$ cat config.mk
export PLATFORM = ihp-sg13g2
export DESIGN_NAME = alu_apb_regs
export DESIGN_NICKNAME = d
export VERILOG_FILES = /design/src/rtl/alu_apb_regs.sv
export SDC_FILE = /design/constraint.sdc
export NUM_CORES = 1
export LEC_CHECK = 0
export ABC_AREA = 1
export BUFFER_PORTS_ARGS = -buffer_cell sg13g2_buf_2
export CAP_MARGIN = 20
export CELL_PAD_IN_SITES_DETAIL_PLACEMENT = 0
export CELL_PAD_IN_SITES_GLOBAL_PLACEMENT = 1
export CORE_ASPECT_RATIO = 1.5
export CORE_UTILIZATION = 45
export CTS_CLUSTER_DIAMETER = 50
export DETAILED_ROUTE_END_ITERATION = 16
export PLACE_DENSITY = 0.75
export SETUP_SLACK_MARGIN = 0.5
export SLEW_MARGIN = 20
export SYNTH_ARGS = -nofsm -noshare
export SYNTH_HDL_FRONTEND = slang
export SYNTH_SLANG_ARGS = --single-unit
$ cat constraint.sdc
create_clock -name clk -period 3.5 [get_ports clk]
set_clock_uncertainty 0.05 [all_clocks]
set_input_delay 0.7 -clock clk [delete_from_list [all_inputs] [get_ports clk]]
set_output_delay 0.7 -clock clk [all_outputs]
set_load 0.02 [all_outputs]
$ cat src/rtl/alu_apb_regs.sv
// rtl/alu_apb_regs.sv - APB3 register front end with a one-cycle ALU and a 32-cycle shift-add multiplier
module alu_apb_regs #(
    parameter logic [31:0] BASE_ADDR = 32'h0000_0000
) (
    input  logic        clk,
    input  logic        reset_n,
    input  logic        psel,
    input  logic        penable,
    input  logic        pwrite,
    input  logic [31:0] paddr,
    input  logic [31:0] pwdata,
    output logic [31:0] prdata,
    output logic        pready,
    output logic        pslverr
);

    localparam logic [4:0] OFF_CTRL   = 5'h00;
    localparam logic [4:0] OFF_OPA    = 5'h04;
    localparam logic [4:0] OFF_OPB    = 5'h08;
    localparam logic [4:0] OFF_RESULT = 5'h0C;
    localparam logic [4:0] OFF_STATUS = 5'h10;
    localparam logic [3:0] OP_MUL     = 4'd7;

    typedef enum logic [0:0] {IDLE, EXEC} state_t;

    state_t      state_q, state_d;
    logic [3:0]  opcode;
    logic [3:0]  exec_op;
    logic [31:0] opa, opb, result;
    logic        done, ovf, ill;
    logic [4:0]  cnt;
    logic [63:0] prod;

    logic [4:0]  offset;
    logic        access, busy, addr_err, err, stall;
    logic        wr_en, rd_en, start, sts_wr, finish;
    logic [31:0] rdata;

    assign offset   = paddr[4:0];
    assign access   = psel & penable;
    assign busy     = (state_q == EXEC);
    assign addr_err = (paddr[1:0] != 2'b00) || (offset > OFF_STATUS) ||
                      (paddr[31:5] != BASE_ADDR[31:5]);
    assign err      = addr_err || (pwrite && offset == OFF_RESULT);

    // Errored transfers never wait, so the stall check only covers legal addresses.
    assign stall    = busy && !err &&
                      (pwrite ? (offset == OFF_CTRL || offset == OFF_OPA || offset == OFF_OPB)
                              : (offset == OFF_RESULT));

    assign pready   = access && !stall;
    assign pslverr  = access && err;
    assign wr_en    = access && pwrite && !stall && !err;
    assign rd_en    = access && !pwrite && !stall && !err;
    assign start    = wr_en && (offset == OFF_CTRL) && pwdata[0];
    assign sts_wr   = wr_en && (offset == OFF_STATUS);

    always_ff @(posedge clk or negedge reset_n) begin
        if (!reset_n) begin
            state_q <= IDLE;
        end else begin
            state_q <= state_d;
        end
    end

    always_comb begin
        state_d = state_q;
        finish  = 1'b0;
        case (state_q)
            IDLE: begin
                if (start) begin
                    state_d = EXEC;
                end
            end
            EXEC: begin
                if (exec_op != OP_MUL || cnt == 5'd0) begin
                    finish  = 1'b1;
                    state_d = IDLE;
                end
            end
            default: state_d = IDLE;
        endcase
    end

    logic [31:0] sum, diff, alu_res;
    logic [32:0] mul_upper;
    logic [63:0] prod_next;
    logic        alu_ovf, alu_ill;

    assign sum       = opa + opb;
    assign diff      = opa - opb;
    // One shift-add step: conditionally add the multiplicand to the high half, then shift right.
    assign mul_upper = {1'b0, prod[63:32]} + (prod[0] ? {1'b0, opa} : 33'd0);
    assign prod_next = {mul_upper, prod[31:1]};

    always_comb begin
        alu_res = 32'd0;
        alu_ovf = 1'b0;
        alu_ill = 1'b0;
        case (exec_op)
            4'd0: begin
                alu_res = sum;
                alu_ovf = (opa[31] == opb[31]) && (sum[31] != opa[31]);
            end
            4'd1: begin
                alu_res = diff;
                alu_ovf = (opa[31] != opb[31]) && (diff[31] != opa[31]);
            end
            4'd2: alu_res = opa & opb;
            4'd3: alu_res = opa | opb;
            4'd4: alu_res = opa ^ opb;
            4'd5: alu_res = opa << opb[4:0];
            4'd6: alu_res = opa >> opb[4:0];
            4'd7: begin
                alu_res = prod_next[31:0];
                alu_ovf = |prod_next[63:32];
            end
            default: alu_ill = 1'b1;
        endcase
    end

    always_ff @(posedge clk or negedge reset_n) begin
        if (!reset_n) begin
            opcode  <= 4'd0;
            exec_op <= 4'd0;
            opa     <= 32'd0;
            opb     <= 32'd0;
            result  <= 32'd0;
            done    <= 1'b0;
            ovf     <= 1'b0;
            ill     <= 1'b0;
            cnt     <= 5'd0;
            prod    <= 64'd0;
        end else begin
            if (wr_en && offset == OFF_CTRL) opcode <= pwdata[4:1];
            if (wr_en && offset == OFF_OPA)  opa    <= pwdata;
            if (wr_en && offset == OFF_OPB)  opb    <= pwdata;

            if (start) begin
                exec_op <= pwdata[4:1];
                cnt     <= 5'd31;
                prod    <= {32'd0, opb};
            end else if (busy && !finish) begin
                cnt     <= cnt - 5'd1;
                prod    <= prod_next;
            end

            if (finish) result <= alu_res;

            // Completion overrides a simultaneous write-one-to-clear.
            done <= finish | (done & ~(sts_wr & pwdata[1]));
            ovf  <= finish ? alu_ovf : (ovf & ~(sts_wr & pwdata[2]));
            ill  <= finish ? alu_ill : (ill & ~(sts_wr & pwdata[3]));
        end
    end

    always_comb begin
        rdata = 32'd0;
        case (offset)
            OFF_CTRL:   rdata = {27'd0, opcode, 1'b0};
            OFF_OPA:    rdata = opa;
            OFF_OPB:    rdata = opb;
            OFF_RESULT: rdata = result;
            OFF_STATUS: rdata = {28'd0, ill, ovf, done, busy};
            default:    rdata = 32'd0;
        endcase
    end

    assign prdata = rd_en ? rdata : 32'd0;

endmodule

==> results of run 1 <==
[layout by cell type (no fill, tap or decap), drive strengths merged]
cell type / instances
a221oi: 24
nor3: 49
nand3: 153
o21ai: 272
nor2: 260
mux2: 38
dfrbpq: 177
nand4: 21
nor2b: 23
a22oi: 92
nand2b: 55
and2: 7
nor4: 20
a21o: 13
xnor2: 31
xor2: 4
and4: 2
and3: 8
nand3b: 5
inv: 356
buf: 454
a21oi: 273
nand2: 581
[worst paths after layout]
| path | start | endpoint | slack (ps) | cells after the start |
|---|---|---|---|---|
| worst min register to register | opa[13] | opa[13] | 240 | 2 |
| worst max register to register | opb[1] | result[9] | 490 | 31 |
| worst min-delay path | opa[13] | opa[13] | 240 | 2 |
| min in group asynchronous | reset_n | busy | 850 | 2 |
| worst max-delay path | opb[1] | result[9] | 490 | 31 |
| max in group asynchronous | reset_n | opb[6] | 1680 | 5 |
[logic make-up (layout without fill, tap and decap cells)]
logic type | after synthesis | after routing | share of synthesized area, %
AO/OA/AOI/OAI | 674 | 674 | 21.5
AND/OR/NAND/NOR | 1184 | 1184 | 32.7
buffers and inverters | 549 | 810 | 12.9
XOR/XNOR | 35 | 35 | 1.69
flip-flops | 177 | 177 | 28.8
multiplexers | 38 | 38 | 2.29
[critical path: cells and delay by family, from the launching register on]
kind / cells / cell delay [ps]
xor gates and xnor gates: 1 / 210
buffers and inverters: 17 / 1150
AOI/OAI and AO/OA: 2 / 180
and+or+nand+nor: 11 / 1020
DFF: 1 / 250
[timing repair]
action	4_1_cts	5_1_grt
setup endpoints to repair	20	39
setup buffers	3	53
pin swaps	2	24
resized for setup	14	31
[per-layer routing]
layer	track usage (%)	part of all wire [%]	wire length, um
Metal4	1.83	9.7	8980
Metal3	20.4	42	38300
Metal2	34.7	49	44700
Metal5	0	0.20	185
[metrics by stage]
step	power [uW]	area, um^2	setup slack (ps)	utilization (%)	hold slack [ps]
after detailed placement	2750	30900	346	46.7	230
final	5610	33700	494	51.0	238
after global routing	5730	33700	305	51.0	249
after global placement	2750	30900	394	46.7	227
after CTS	5630	33200	458	50.3	237
after floorplan	2680	30100	1010	-	216
[Yosys cell counts, drive strengths merged (7+ instances only)]
| cell type | n |
|---|---|
| inv | 341 |
| a221oi | 24 |
| a21oi | 273 |
| nor4 | 20 |
| nand2b | 55 |
| and3 | 8 |
| and2 | 7 |
| a21o | 13 |
| nand3 | 153 |
| buf | 208 |
| nor2b | 23 |
| o21ai | 272 |
| a22oi | 92 |
| nand4 | 21 |
| dfrbpq | 177 |
| nor2 | 260 |
| nor3 | 49 |
| nand2 | 581 |
| mux2 | 38 |
| xnor2 | 31 |
[state kept, by name, indices dropped and copies added (netlist names)]
| name | count |
|---|---|
| busy | 1 |
| cnt | 5 |
| done | 1 |
| ovf | 1 |
| ill | 1 |
| opb | 32 |
| opcode | 4 |
| opa | 32 |
| prod | 64 |
| result | 32 |
| exec_op | 4 |
[power by group through the flow]
stage / clock (uW) / sequential, uW / combinational, uW
2_1_floorplan: 0 / 2670 / 15.4
3_3_place_gp: 0 / 2670 / 84.5
3_5_place_dp: 0 / 2670 / 86.5
4_1_cts: 2890 / 2650 / 86.7
5_1_grt: 2990 / 2650 / 95.2
6_report: 2880 / 2650 / 87.0
[layout make-up]
cell class | count | area (um^2) | area share, %
multi-input cells | 1931 | 17600 | 52.2
flip-flops and latches | 177 | 8690 | 25.7
repair buffers | 405 | 3220 | 9.54
clock buffers | 49 | 2220 | 6.59
inverters | 341 | 1910 | 5.66
clock inverters | 15 | 81.6 | 0.242
==> reports/metrics.yaml, run 1 <==
yosys:
  yosys.area.top_type: "dfrbpq_1"
  ys_types: 35
  synth_ff_type: "dfrbpq_1"
  syn_area_um2: 30100
  yosys.area.top_type_share_pct: 28.8
  ys_seq_elements: 177
  synthCells: 2657
  synth-seq-area-share_pct: 28.8
  yosys_warnings: 1
  netlist_top_cells_area: "dfrbpq_1, nand2_1, o21ai_1"
  syn-num-nets: 2726
  avgSynthCellArea_um2: 11.3
global_route:
  grt_use_total_pct: 13.8
  grt_max_degree: 17
  grt_pass1_vias: 18213
  grt_first_pass_wirelength_um: 134000
  grt_overflow_total: 0
  antenna_found_initial: 1
critical_path:
  cp.arrival_ps: 3130
  criticalPathCategory: "reg2reg"
  critPathMaxStageDelay_ps: 250
  path_max_fanout: 6
  cp_slowest_cell: "dfrbpq_2"
  startpoint_type: "flip-flop"
  endpoint_kind: "flip-flop"
  required_ps: 3620
  cp_common_cell: "buf_1"
clock_network:
  ctsHoldBuffers: 0
  cts_root_buffer: "buf_16"
  tritoncts: "built"
  cts_buffer_depth: 3
  cts.htree.levels: 5
  cts_buffers: 49
  cts_sinks: 177
  path_clk_slew_ps: 20
  clkLatencyLatePin_ps: 310
floorplan:
  io_pins: 103
  start_util_pct: 45.5
  tapCellCount: 0
  core_area_um2: 66100
  die_h_um: 352
  die_x_um: 246
  rows: 83
  die_area_um2: 86500
route:
  post-route-drc-count: 0
  vias_per_cell: 6.70
  drt_first_pass_iters: 5
  drt_iter0_markers: 1701
  wl_um: 92200
  dr_total_vias: 19549
  drtAntennaViolNets: 0
  drt-wirelength-per-cell_um: 31.6
power:
  p_sw_share_pct: 15.9
  internal-power_uw: 4720
  clkPwrFrac_pct: 51.3
  ir_worst_vdd_mv: 4.18
  power_frac_seq_pct: 47.2
  powerDensity_nw_per_um2: 166
  switching_power_uw: 891
  pwr-share-comb_pct: 1.5
  leakage_uw: 2.16
timing:
  timing.final.crit_share_pct: 85.9
  tightest_slew_ps: 672
  min_period_ps: 3010
  tns_ps: 0
  maxSlewViolCount: 0
  setup_violations: 0
  max_freq_mhz: 333
  rsz0062_at_grt: "yes"
  final-hold-violation-count: 0
  drv_fanout: 1
  slew_headroom_pct: 73.2
finish:
  stdcell_count: 2918
  nets: 2974
  n_antenna_cell: 0
  area_growth_pct: 12.2
  n_fill_cell: 4107
  layout-drive-gt1-share_pct: 12.5
outcome:
  violations: "max-fanout violations"
  outcome: "complete, but fails checks"
run:
  maxCapViolCount: 0
hold_path:
  hold_class: "reg2reg"
place:
  gp_congestion: 0.623
  dp.cells: 2798
  io_buffers: 102
  hpwl_um: 74900
Power figures use the tool's default switching activity.
==> run 2, diff against run 1 <==
BUFFER_PORTS_ARGS = -buffer_cell sg13g2_buf_4   (was -buffer_cell sg13g2_buf_2)
CAP_MARGIN = not set   (was 20)
PLACE_DENSITY = not set   (was 0.75)
PLACE_DENSITY_LB_ADDON = 0.1   (was not set)
==> run 2 against run 1 <==
- the run still ends with max-fanout violations unresolved
- via count shrank 0.40%
- global-route usage rose by 0.44 points
- register-to-register slack better by 110 ps
- maximum frequency increased by 3.8%
- utilization increased by 0.81 points
- design area is 1.6% higher
- wire length grew 2.6%
- critical path depth increased by 6
- cell count shrank 0.38%
- setup slack gained 110 ps
- critical endpoint is now ovf
- largest power group unchanged
==> reports/metrics.yaml, run 2 (synthesis gave the netlist of run 1 again) <==
outcome:
  outcome: "complete, but fails checks"
  violations: "max-fanout violations"
run:
  maxCapViolCount: 0
global_route:
  gr-max-usage-layer: "Metal2"
  grt_max_degree: 17
  grt_first_pass_wirelength_um: 138000
  antenna_found_initial: 1
  grtUsagemetal2_pct: 35.6
  grt_use_total_pct: 14.2
  grtUsagemetal4_pct: 1.73
  grtUsagemetal3_pct: 21.3
  grt_pass1_vias: 18402
  grt_overflow_total: 0
finish:
  n_fill_cell: 4147
  nets: 2963
  area_growth_pct: 14.0
  final_common_cell: "nand2_1"
  layout-drive-gt1-share_pct: 12.9
  final_cell_mix: "nand2_1, inv_1, o21ai_1"
  max_flop_register: "prod"
  largest_reg_flops: 64
  n_antenna_cell: 0
clock_network:
  tritoncts: "built"
  cts_buffer_depth: 3
  cts_root_buffer: "buf_16"
  cts_buffers: 49
  cts_sinks: 177
  cts.htree.levels: 5
  path_clk_slew_ps: 20
  clkLatencyLatePin_ps: 310
power:
  ir_worst_vdd_mv: 4.36
  powerDensity_nw_per_um2: 164
  power.total_uw: 5640
  leakage_uw: 2.13
route:
  drtAntennaViolNets: 0
  wl_um: 94600
  wl_metal2_um: 46400
  post-route-drc-count: 0
  drt-wirelength-per-cell_um: 32.5
  drt_iter0_markers: 1622
  wl_metal4_um: 8150
  dr_total_vias: 19470
  wl_metal3_um: 39700
  drt_first_pass_iters: 5
  vias_per_cell: 6.70
critical_path:
  cp_num_buf_inv: 1
  cp.depth: 37
  cp.arrival_ps: 3040
  path_max_fanout: 6
  cp_slowest_cell: "dfrbpq_2"
  cp_common_cell: "nand2_2"
  required_ps: 3640
  endpoint_kind: "flip-flop"
  reg2reg_depth: 37
  r2r-start: "opa[1]"
  worst-r2r-setup-slack_ps: 600
  rr_endpoint: "ovf"
  crit_family: "simple AND/OR/NAND/NOR gates"
  criticalPathCategory: "reg2reg"
  cp-endpoint: "ovf"
  worstSetupStartpoint: "opa[1]"
  startpoint_type: "flip-flop"
  critPathMaxStageDelay_ps: 200
timing:
  timing.final.crit_share_pct: 82.8
  holdWs_ps: 237
  slew_headroom_pct: 80.1
  setup_violations: 0
  final-hold-violation-count: 0
  maxSlewViolCount: 0
  rsz0062_at_grt: "yes"
  min_period_ps: 2900
  tns_ps: 0
  tightest_slew_ps: 500
  drv_fanout: 1
  max_freq_mhz: 345
hold_path:
  min_from: "prod[61]"
  hold_class: "reg2reg"
floorplan:
  start_util_pct: 45.5
  die_h_um: 352
  tapCellCount: 0
  rows: 83
  die_x_um: 246
  core_area_um2: 66100
  die_area_um2: 86500
  io_pins: 103
place:
  gp_congestion: 0.611
  io_buffers: 102
  hpwl_um: 77400
## run 2: cell types whose count changed in the layout (fill, tap and decap cells not counted), moves of 2 or more
cell,previous run,this run
buf_8,1,4
buf_2,117,19
a21oi_1,269,267
buf_4,7,109
buf_1,280,262
a21oi_2,4,6
## run 2: how the worst min path moves through the flow
stage | to | slack [ps] | depth (start not counted)
floorplan | done | 220 | 2
global route | prod[39] | 250 | 2
global placement | opa[26] | 230 | 2
finish | prod[61] | 240 | 2
detailed placement | result[10] | 230 | 2
CTS | result[4] | 240 | 2
## run 2: tightest hold or removal path, cell delays in order, from the launching register on
cell and delay (ps):
dfrbpq_1 170, nand2_1 40, o21ai_1 40
## run 2: timing repair
| item | CTS | global route |
|---|---|---|
| resized for setup | 5 | 53 |
| hold buffers | 0 | 0 |
| setup buffers | 0 | 38 |
| setup endpoints to repair | 4 | 54 |
| pin swaps | 1 | 30 |
## run 2: metrics by stage
step                instances  util, %  worst slack [ps]  area (um^2)
floorplan                2657        -              1010        30100
global placement         2805     47.6               334        31500
detailed placement       2805     47.6               326        31500
CTS                      2869     51.1               510        33800
global route             2907     51.8               351        34300
finish                   2907     51.8               603        34300
## run 2: layout make-up
| cell class | instances | area [um^2] | share of cell area (%) |
|---|---|---|---|
| inverter | 341 | 1910 | 5.57 |
| clock buffer | 49 | 2220 | 6.48 |
| sequential | 177 | 8690 | 25.3 |
| clock inverter | 15 | 81.6 | 0.238 |
| multi-input combinational | 1931 | 17600 | 51.4 |
| timing repair buffer | 394 | 3750 | 10.9 |
## run 2: power by group
group	switching [uW]	internal, uW
registers	0.00000227	2650
logic	56.3	46.9
clock network	841	2040
## run 2: routing by layer
layer | vias to the layer above | share of wire [%]
Metal1 | 9325 | -
Metal2 | 9180 | 49
Metal3 | 939 | 42
Metal4 | 26 | 8.6
Metal5 | - | 0.33
==> run 3, diff against run 2 <==
clock period = 2.7 ns   (was 3.5 ns; I/O delays follow)
==> run 3 against run 2 <==
- the flow finishes with violations (max-fanout violations, negative setup slack)
- clock power up 30%
- count of clock-buffer cells in the layout unchanged
- non-clock buffer count is 281 higher
- highest routed layer unchanged
- setup slack worse by 970 ps
- sequential cell count unchanged
- maximum frequency decreased by 5.5%
- largest cell class unchanged
- wire length increased by 5.7%
- largest power group unchanged
==> reports/metrics.yaml, run 3 (synthesis gave the netlist of run 1 again) <==
route:
  wl_metal3_um: 39800
  wl_um: 99900
  drt_first_pass_iters: 5
  wl_metal4_um: 10900
  dr_total_vias: 20691
  drt_iter0_markers: 1919
  wl_metal2_um: 49000
  vias_per_cell: 6.49
  drt-wirelength-per-cell_um: 31.4
  post-route-drc-count: 0
  drtAntennaViolNets: 0
finish:
  n_antenna_cell: 0
  multiInputGateArea_um2: 18100
  final_cell_mix: "nand2_1, buf_1, inv_1"
  final_common_cell: "nand2_1"
  max_flop_register: "prod"
  largest_reg_flops: 64
  ff_latch_area_um2: 8680
  layout-drive-gt1-share_pct: 19.2
  area_growth_pct: 29.9
  stdcell_count: 3188
  n_fill_cell: 3895
  nets: 3244
floorplan:
  die_x_um: 246
  start_util_pct: 45.5
  io_pins: 103
  die_h_um: 352
  die_area_um2: 86500
  rows: 83
  core_area_um2: 66100
  tapCellCount: 0
global_route:
  grt_use_total_pct: 14.9
  grt_pass1_vias: 19399
  antenna_found_initial: 0
  grt_max_degree: 17
  grt_first_pass_wirelength_um: 145000
  grt_overflow_total: 0
clock_network:
  cts_root_buffer: "buf_16"
  tritoncts: "built"
  clkLatencyLatePin_ps: 310
  cts_sinks: 177
  ctsHoldBuffers: 0
  cts_buffer_depth: 3
  path_clk_slew_ps: 30
  cts_buffers: 49
  cts.htree.levels: 5
critical_path:
  cp-endpoint: "result[2]"
  critPathMaxStageDelay_ps: 190
  worstSetupStartpoint: "opa[0]"
  rr_endpoint: "result[2]"
  cp_slowest_cell: "dfrbpq_2"
  required_ps: 2840
  criticalPathCategory: "reg2reg"
  cp.arrival_ps: 3210
  path_max_fanout: 4
  endpoint_kind: "flip-flop"
  worst-r2r-setup-slack_ps: -370
  cp_common_cell: "buf_1"
  r2r-start: "opa[0]"
  startpoint_type: "flip-flop"
  reg2reg_depth: 37
timing:
  final-hold-violation-count: 0
  setup_violations: 7
  min_period_ps: 3070
  worst_slack_ps: -366
  rsz0062_at_grt: "yes"
  max_freq_mhz: 326
  timing.final.crit_share_pct: 114
  slew_headroom_pct: 85.2
  drv_fanout: 1
  maxSlewViolCount: 0
  tightest_slew_ps: 372
hold_path:
  min_from: "result[11]"
  hold_class: "reg2reg"
outcome:
  outcome: "complete, but fails checks"
  violations: "max-fanout violations, negative setup slack"
place:
  dp.cells: 2986
  io_buffers: 102
  hpwl_um: 79800
  gp_congestion: 0.597
power:
  power.total_uw: 7340
  leakage_uw: 1.93
  ir_worst_vdd_mv: 23.7
  powerDensity_nw_per_um2: 188
run:
  maxCapViolCount: 0
[run 3: critical path: cells and delay by family, from the launching register on]
family,cells,cell delay (ps)
and+or+nand+nor,5,370
DFF,1,190
AOI/OAI and AO/OA,3,200
buffers and inverters,29,2120
[run 3: worst min path at each step]
stage	to	cells after the start
6_report	result[11]	2
3_5_place_dp	prod[61]	2
4_1_cts	prod[61]	2
2_1_floorplan	done	2
3_3_place_gp	done	2
5_1_grt	result[11]	2
[run 3: stage by stage]
| stage | setup WS (ps) | utilization (%) | instance area, um^2 | hold slack, ps | setup TNS [ps] |
|---|---|---|---|---|---|
| floorplan | 286 | - | 30100 | 216 | 0 |
| global placement | -223 | 50.0 | 33100 | 228 | -276 |
| detailed placement | -195 | 50.0 | 33100 | 232 | -426 |
| CTS | -157 | 56.1 | 37100 | 240 | -157 |
| global route | -493 | 59.1 | 39100 | 250 | -3480 |
| finish | -366 | 59.1 | 39100 | 237 | -710 |
[run 3: repair_timing]
action,CTS,global route
setup buffers,77,61
cloned,0,0
pin swaps,33,65
gates resized for setup,180,211
setup endpoints to repair,74,177
[run 3: layout make-up]
class                   instances  area share [%]
clock buffers                  49            5.69
clock inverters                15           0.209
inverters                     341            5.02
multi-input cells            1931            46.5
flip-flops and latches        177            22.2
repair buffers                675            20.4
[run 3: power breakdown]
part / total, uW / internal (uW) / switching (uW)
combinational: 157 / 75.4 / 80.7
sequential: 3430 / 3430 / 0.00000277
clock: 3750 / 2650 / 1110
total: 7340 / 6160 / 1190
[run 3: per-layer routing]
layer | vias up | global-route usage [%] | share of wire (%)
Metal1 | 9897 | - | -
Metal5 | - | 0.0358 | 0.28
Metal2 | 9663 | 38.1 | 49
Metal4 | 31 | 2.53 | 11
Metal3 | 1100 | 21.2 | 40
